File: config.mk
export PLATFORM = asap7
export DESIGN_NAME = shift_rot_pipe
export DESIGN_NICKNAME = d
export VERILOG_FILES = /design/src/rtl/shift_rot_pipe.sv
export SDC_FILE = /design/constraint.sdc
export NUM_CORES = 1
export LEC_CHECK = 0
export ABC_AREA = 1
export BUFFER_PORTS_ARGS = -buffer_cell BUFx4_ASAP7_75t_R
export CAP_MARGIN = 30
export CORE_ASPECT_RATIO = 1.5
export CORE_MARGIN = 1
export CORE_UTILIZATION = 63
export CORNER = BC
export CTS_BUF_LIST = BUFx8_ASAP7_75t_R
export DETAILED_ROUTE_END_ITERATION = 12
export PLACE_DENSITY = 0.84
export SLEW_MARGIN = 25
export SYNTH_ARGS = -nofsm -noshare
export SYNTH_HDL_FRONTEND = slang
export SYNTH_SLANG_ARGS = --single-unit
File: constraint.sdc
# times in ps, capacitances in fF
create_clock -name clk -period 160 [get_ports clk]
set_input_delay 24 -clock clk [delete_from_list [all_inputs] [get_ports clk]]
set_output_delay 24 -clock clk [all_outputs]
set_load 2 [all_outputs]
File: src/rtl/shift_rot_pipe.sv
// Registered log2(WIDTH)-stage shift/rotate pipeline with valid/ready flow.
// Define SHIFT_ROT_ARITH_EN to enable sign-fill for mode 10 right shifts.
module shift_rot_pipe #(
    parameter  int WIDTH = 32,
    localparam int SW    = $clog2(WIDTH)
) (
    input  logic             clk,
    input  logic             rst_n,
    input  logic             in_valid,
    output logic             in_ready,
    input  logic [WIDTH-1:0] in_data,
    input  logic [SW-1:0]    in_amt,
    input  logic [1:0]       in_mode,
    input  logic             in_dir,
    output logic             out_valid,
    input  logic             out_ready,
    output logic [WIDTH-1:0] out_data
);

    logic [WIDTH-1:0] d_q [SW];
    logic [SW-1:0]    a_q [SW];
    logic [1:0]       m_q [SW];
    logic [SW-1:0]    r_q;
    logic [SW-1:0]    v_q;

    logic [WIDTH-1:0] s_d [SW];
    logic [SW-1:0]    s_a [SW];
    logic [1:0]       s_m [SW];
    logic [SW-1:0]    s_r;
    logic [SW-1:0]    s_v;
    logic [WIDTH-1:0] nxt [SW];

    logic stall;

    assign stall     = v_q[SW-1] && !out_ready;
    assign in_ready  = !stall;
    assign out_valid = v_q[SW-1];
    assign out_data  = d_q[SW-1];

    always_comb begin
        for (int k = 0; k < SW; k++) begin
            if (k == 0) begin
                s_d[k] = in_data;
                s_a[k] = in_amt;
                s_m[k] = in_mode;
                s_r[k] = in_dir;
                s_v[k] = in_valid;
            end else begin
                s_d[k] = d_q[k-1];
                s_a[k] = a_q[k-1];
                s_m[k] = m_q[k-1];
                s_r[k] = r_q[k-1];
                s_v[k] = v_q[k-1];
            end
        end
    end

    // Stage k moves the word by 2^k; earlier stages already preserve the MSB
    // for arithmetic right shifts, so the local MSB is the original sign.
    always_comb begin
        for (int k = 0; k < SW; k++) begin
            int sh;
            logic [WIDTH-1:0] x;
            sh     = 1 << k;
            x      = s_d[k];
            nxt[k] = x;
            if (s_a[k][k]) begin
                if (s_m[k] == 2'b01) begin
                    if (s_r[k])
                        nxt[k] = (x << sh) | (x >> (WIDTH - sh));
                    else
                        nxt[k] = (x >> sh) | (x << (WIDTH - sh));
                end else if (s_r[k]) begin
                    nxt[k] = x << sh;
`ifdef SHIFT_ROT_ARITH_EN
                end else if (s_m[k] == 2'b10) begin
                    nxt[k] = $signed(x) >>> sh;
`endif
                end else begin
                    nxt[k] = x >> sh;
                end
            end
        end
    end

    always_ff @(posedge clk or negedge rst_n) begin
        if (!rst_n) begin
            r_q <= '0;
            v_q <= '0;
            for (int k = 0; k < SW; k++) begin
                d_q[k] <= '0;
                a_q[k] <= '0;
                m_q[k] <= '0;
            end
        end else if (!stall) begin
            r_q <= s_r;
            v_q <= s_v;
            for (int k = 0; k < SW; k++) begin
                d_q[k] <= nxt[k];
                a_q[k] <= s_a[k];
                m_q[k] <= s_m[k];
            end
        end
    end

endmodule
Yosys cells after proc, flatten, opt, wreduce, memory -nomap -nowiden
Cells that the tools add are included.
Storage, ports and cells
  flip-flop bits (word level): 197
  output and inout port bits: 34
  word-level logic and storage cells: 51
Operators by class
  equality and inequality tests: 5
  mux-type cells: 19
  bitwise operators: 9
  reduce and logical (&&, ||, !) cells: 3
Operators by type and width (number)
  32-bit 2-to-1 mux: 19
  16-bit by 32-bit bitwise OR with 32-bit output: 1
  24-bit by 32-bit bitwise OR with 32-bit output: 1
  28-bit by 32-bit bitwise OR with 32-bit output: 1
  30-bit by 32-bit bitwise OR with 32-bit output: 1
  31-bit by 32-bit bitwise OR with 32-bit output: 1
  32-bit by 1-bit bitwise OR with 32-bit output: 1
  32-bit by 2-bit bitwise OR with 32-bit output: 1
  32-bit by 4-bit bitwise OR with 32-bit output: 1
  32-bit by 8-bit bitwise OR with 32-bit output: 1
  2-bit by 1-bit equality test with 1-bit output, second input constant: 5
  1-bit zero test: 2
  1-bit logical AND: 1

Depth between registers and ports, before layout
Gate-level depths: netlist of the first run.
  depth after elaboration: 4
  gate-level depth with buffers: 7
  mapped depth without buffers: 5

Worst setup path after synthesis of the first run
No wires, ideal clock.
  kind: register to register
  start: register v_q[4]
  end: register d_q[109] (netlist name)
  setup time: 15.0 ps
  arrival time: 134.4 ps
  required time: 145.0 ps
  setup slack: 10.5 ps
  cell stages (with the launch flop): 7
  clock period less this slack: 149.5 ps
  path through: DFFASRHQNx1 > NOR2x2 > BUFx6f > BUFx12f > BUFx6f > AO21x1 > OAI21x1
Between the ends
  longest elaborated chain between the ends: 1
Ends and longest elaborated chain
  start: declaration: line 24  | logic [SW-1:0] v_q;
  start signal: assignment: line 97  | v_q <= s_v;
  1-bit logical AND: line 35  | assign stall = v_q[SW-1] && !out_ready;
  end signal: indexed assignment: line 99  | d_q[k] <= nxt[k];
  end: declaration: line 20  | logic [WIDTH-1:0] d_q [SW];
Every way passes these cells.
A chain may end at the register's enable or synchronous reset.

Worst setup path in the final report of the first run
  start: register v_q[4]
  end: register d_q[157] (netlist name)
Same word-level chain as after synthesis.

==> results of run 1 <==
==> stage by stage <==
stage          std cells  cell area [um2]   util  setup slack, ps  TNS (ps)
2_1_floorplan       1619              196      -             10.5         0
3_3_place_gp        1791              204  0.699             1.13         0
3_5_place_dp        1791              204  0.699            -3.19     -54.7
4_1_cts             1871              213  0.731            -13.7     -1309
5_1_grt             1880              217  0.742            -23.4     -1919
6_report            1880              217  0.742            -22.1     -1206
==> registers in the layout, summed over array words and instances (netlist names) <==
name,cells
d_q,128
out_data,32
a_q,10
m_q,8
v_q,5
r_q,4
==> cells by family (layout without fill, tap and decap cells) <==
kind of cell,count (synthesis),after routing,share of synthesized area
other,1,187,0.000233
buffers and inverters,276,383,0.105
AO/OA/AOI/OAI,507,507,0.300
AND/OR/NAND/NOR,462,462,0.216
flip-flops,187,187,0.378
==> layout make-up <==
class,count,area share
Multi-Input combinational cell,969,0.454
Clock inverter,14,0.00545
Tie cell,187,0.0377
Clock buffer,18,0.0145
Inverter,137,0.0285
Timing Repair Buffer,214,0.112
Sequential cell,187,0.327
Tap cell,154,0.0207
==> timing repair <==
item,4_1_cts,5_1_grt
pin swaps,1,12
hold buffers,45,0
setup endpoints to repair,122,170
gates resized for setup,23,44
setup buffers,3,4
cloned,0,5
endpoints found under the hold margin,56,0
==> power groups by stage <==
| stage | sequential (uW) | combinational, uW | clock, uW |
|---|---|---|---|
| floorplan | 3750 | 5830 | 0 |
| global placement | 3930 | 6360 | 0 |
| detailed placement | 3950 | 6440 | 0 |
| CTS | 3900 | 6580 | 1230 |
| global route | 3970 | 7060 | 1280 |
| finish | 3920 | 6760 | 1220 |
==> cells in the mapped netlist <==
| library cell | number |
|---|---|
| NAND2x1 | 213 |
| DFFASRHQNx1 | 187 |
| AOI21x1 | 184 |
| OAI21x1 | 172 |
| NOR2x1 | 138 |
| AO21x1 | 133 |
| INVx1 | 128 |
| AND2x2 | 84 |
| BUFx2 | 82 |
| BUFx6f | 26 |
| OR2x2 | 25 |
| BUFx3 | 21 |
| AOI211x1 | 18 |
| INVx2 | 7 |
| BUFx12f | 5 |
| BUFx4f | 4 |
| INVx3 | 2 |
| BUFx5 | 1 |
| NAND2x2 | 1 |
| NOR2x2 | 1 |
| TIEHIx1 | 1 |
==> worst paths after layout <==
path	start	slack, ps	depth (start not counted)	end
setup / recovery	v_q[4]$_DFFE_PN0N_	-22	5	d_q[157]$_DFFE_PN0N_
hold / removal	in_amt[4]	3	3	a_q[24]$_DFFE_PN0N_
setup reg to reg	v_q[4]$_DFFE_PN0N_	-22	5	d_q[157]$_DFFE_PN0N_
hold reg to reg	a_q[14]$_DFFE_PN0N_	39	1	a_q[9]$_DFFE_PN0N_
max in group asynchronous	rst_n	123	3	d_q[147]$_DFFE_PN0N_
min in group asynchronous	rst_n	7	3	v_q[2]$_DFFE_PN0N_
==> worst max-delay path: stages (launching register included) <==
cell and delay [ps]:
DFFASRHQNx1 50, NOR2x2 14, BUFx6f 19, BUFx10 23
AND2x4 30, AOI21x1 8
==> layer usage <==
layer,up-vias,track usage,wire length [um]
M6,0,0,0
M5,0,0.0355,104
M1,4931,-,-
M2,6834,0.227,1080
M4,54,0.0206,191
M3,454,0.281,2080
M7,-,0,0
==> flow_summary.json, run 1 <==
{
  "ys_ff_latch": 187,
  "avgRoutedWirePerCell_um": 1.84,
  "synthTopCellsByArea": "DFFASRHQNx1 (38%), AOI21x1 (11%), OAI21x1 (11%), NAND2x1 (9.9%), NOR2x1 (6.4%)",
  "layout_common_cells": "NAND2x1 (213), DFFASRHQNx1 (187), TIEHIx1 (187), AOI21x1 (184), OAI21x1 (172)",
  "pin_count": 78,
  "final-seq-area_um2": 70.9,
  "dieArea_um2": 372,
  "drtAntennaViolNets": 0,
  "syn_area_per_cell_um2": 0.131,
  "cts_tree": "built",
  "arrival_ps": 217,
  "core-area_um2": 292,
  "power.density_nw_per_um2": 54900,
  "internal-power_uw": 6430,
  "grt_max_degree": 42,
  "hold_viol": 0,
  "synthCells": 1433,
  "layout.cells.most_common": "NAND2x1",
  "ys_seq_area_frac": 0.378,
  "setup_viol": 155,
  "synth_top_area_frac": 0.378,
  "layout-drive-gt1-share": 0.213,
  "start_util": 0.642,
  "worstSetupPathType": "flip-flop to flip-flop",
  "swShare": 0.460,
  "track_usage": 0.117,
  "grt_overflow_total": 0,
  "fin_crit_sh": 1.14,
  "worstPathRequired_ps": 195,
  "period_needed_ps": 182,
  "netlist.top_cell.by_area": "DFFASRHQNx1",
  "p_switching_uw": 5470,
  "drtIter0Drc": 206,
  "relSlewSlack": 0.706,
  "p_comb_frac": 0.568,
  "drc": 0,
  "num_vias": 12273,
  "seq_power_share": 0.329,
  "firstDrtPassIters": 6,
  "area_growth_pct": 15.6,
  "worstMarginPinSlew_ps": 93.9,
  "hold-worst-slack_ps": 3.43,
  "multi_input_area_um2": 98.3,
  "grt_setup_unrepaired": "true",
  "clockRootBuffer": "BUFx8",
  "die_y_um": 23.1,
  "p_clk_frac": 0.103,
  "p_leak_uw": 0.106,
  "ir_drop_mv": 16.0,
  "hpwl_mm": 2.70,
  "vias_per_cell": 6.53,
  "violations": "setup timing",
  "fin_skew_ps": 3.55,
  "p_total_uw": 11900,
  "clockBufferDepth": 2,
  "place_congestion": 0.593,
  "setup_ws_ps": -22.1,
  "synthDistinctLibCells": 21,
  "yosys_warnings": 1,
  "netlist_area_um2": 187,
  "rows": 77,
  "antenna_cells": 0,
  "critPathLaunchType": "flip-flop",
  "io_buffers": 77,
  "first_global_vias": 11853,
  "clock_sinks": 187,
  "h-tree-depth": 4,
  "drv_cap": 0,
  "grt_pass1_wl_mm": 5.74,
  "hp-class": "input port to flip-flop",
  "layout.nets": 1757,
  "outcome": "finished with violations",
  "crit_path_end_kind": "flip-flop",
  "die_width_um": 16.1,
  "max_freq_mhz": 5490,
  "totalWireLength_mm": 3.46,
  "path_clk_slew_ps": 14,
  "n_fill_cell": 1505,
  "cts_buffers": 17,
  "cp_max_fo": 37,
  "drv_slew": 0,
  "clk_latency_ps": 50
}
No activity file was read; power rests on OpenSTA's default activity.
==> run 2: changes to the inputs <==
CORE_MARGIN = 2.5   (was 1)
==> flow_summary.json, run 2 (synthesized netlist as in run 1, its figures left out) <==
{
  "die_width_um": 19.1,
  "path_clk_slew_ps": 14,
  "largest_reg_flops": 128,
  "top_register": "d_q",
  "layout_common_cells": "NAND2x1 (213), DFFASRHQNx1 (187), TIEHIx1 (187), AOI21x1 (184), OAI21x1 (172)",
  "pin_count": 78,
  "cts_buffers": 17,
  "dp_slack_ps": -1.53,
  "die_y_um": 26.1,
  "grt_pass1_wl_mm": 5.71,
  "r2r_cells": 6,
  "area_growth_pct": 14.4,
  "r2r-end": "d_q[58]$_DFFE_PN0N_",
  "clockRootBuffer": "BUFx8",
  "hold_viol": 0,
  "grt_max_degree": 56,
  "vias_per_cell": 6.50,
  "r2r_start": "v_q[4]$_DFFE_PN0N_",
  "hp-class": "input port to asynchronous set/reset pin",
  "relSlewSlack": 0.696,
  "clock_sinks": 187,
  "layout.nets": 1753,
  "critPathLaunchType": "flip-flop",
  "clockBufferDepth": 2,
  "start_util": 0.642,
  "h-tree-depth": 4,
  "grt_overflow_total": 0,
  "num_vias": 12188,
  "worstSetupPathType": "flip-flop to flip-flop",
  "track_usage": 0.0858,
  "r2r_slack_ps": -31,
  "clk_latency_ps": 53,
  "drc": 0,
  "rows": 77,
  "hpwl_mm": 2.76,
  "violations": "setup timing",
  "cp_max_fo": 20,
  "drv_slew": 0,
  "p_leak_uw": 0.104,
  "crit_path_end_kind": "flip-flop",
  "fin_crit_sh": 1.19,
  "fin_skew_ps": 6.40,
  "drtIter0Drc": 173,
  "avgRoutedWirePerCell_um": 1.82,
  "totalWireLength_mm": 3.41,
  "max_freq_mhz": 5250,
  "dieArea_um2": 499,
  "antenna_cells": 0,
  "arrival_ps": 227,
  "io_buffers": 77,
  "layout.cells.most_common": "NAND2x1",
  "worstMarginPinSlew_ps": 97.2,
  "place_congestion": 0.621,
  "p_total_uw": 11700,
  "drv_cap": 0,
  "core-area_um2": 292,
  "first_global_vias": 11735,
  "cts_tree": "built",
  "ir_drop_mv": 19.0,
  "power.density_nw_per_um2": 54700,
  "setup_viol": 176,
  "setup_ws_ps": -30.6,
  "period_needed_ps": 191,
  "firstDrtPassIters": 4,
  "setup_tns_ps": -2807,
  "layout-drive-gt1-share": 0.211,
  "grt_setup_unrepaired": "true",
  "worstPathRequired_ps": 196,
  "drtAntennaViolNets": 0,
  "outcome": "finished with violations"
}
run 2: layout make-up:
cell class | count | area [um2]
fillers | 1477 | 77.4
clock buffers | 17 | 2.97
well taps | 154 | 4.49
inverters | 137 | 6.20
multi-input cells | 969 | 96.8
repair buffers | 210 | 23.7
tie cells | 187 | 8.18
clock inverters | 15 | 1.21
flip-flops and latches | 187 | 70.9
run 2: routing by layer:
| metal | routed length, um | global-route usage | vias up |
|---|---|---|---|
| M3 | 1970 | 0.201 | 431 |
| M4 | 229 | 0.0266 | 71 |
| M7 | 5 | 0 | - |
| M2 | 1100 | 0.159 | 6759 |
| M1 | - | - | 4923 |
| M6 | 0 | 0 | 2 |
| M5 | 108 | 0.0266 | 2 |
run 2: through the flow:
stage          area (um2)  std cells  hold slack, ps  utilization
2_1_floorplan         196       1619            7.10            -
3_3_place_gp          203       1782            33.6        0.696
3_5_place_dp          203       1782            33.4        0.696
4_1_cts               212       1866           0.195        0.727
5_1_grt               214       1876            1.36        0.735
6_report              214       1876            3.26        0.735
run 2: where the power goes:
group          switching [uW]  leakage [uW]  internal (uW)
Combinational            3850        0.0782           2800
Clock                     649       0.00345            531
Sequential                886        0.0220           3020
run 2: worst max path at each step:
stage / start / endpoint / cells after the start
after detailed placement: v_q[4]$_DFFE_PN0N_ / out_data[26]$_DFFE_PN0N_ / 5
after global routing: v_q[4]$_DFFE_PN0N_ / d_q[58]$_DFFE_PN0N_ / 6
final: v_q[4]$_DFFE_PN0N_ / d_q[58]$_DFFE_PN0N_ / 6
after floorplan: v_q[4]$_DFFE_PN0N_ / d_q[109]$_DFFE_PN0N_ / 6
after CTS: v_q[4]$_DFFE_PN0N_ / out_data[8]$_DFFE_PN0N_ / 6
after global placement: v_q[4]$_DFFE_PN0N_ / out_data[28]$_DFFE_PN0N_ / 5
run 2: worst max-delay path, cell delays in order, from the launching register on:
cell,delay (ps)
DFFASRHQNx1,49
NOR2x2,12
BUFx3,19
BUFx10,24
BUFx12f,24
AO21x1,20
OAI21x1,10
run 2: timing repair:
| item | in CTS | in global routing |
|---|---|---|
| hold buffers | 47 | 2 |
| endpoints found under the setup margin | 110 | 181 |
| gates cloned | 1 | 6 |
| setup buffers | 4 | 2 |
| endpoints found under the hold margin | 54 | 2 |
| pin swaps | 1 | 3 |
| resized for setup | 17 | 28 |
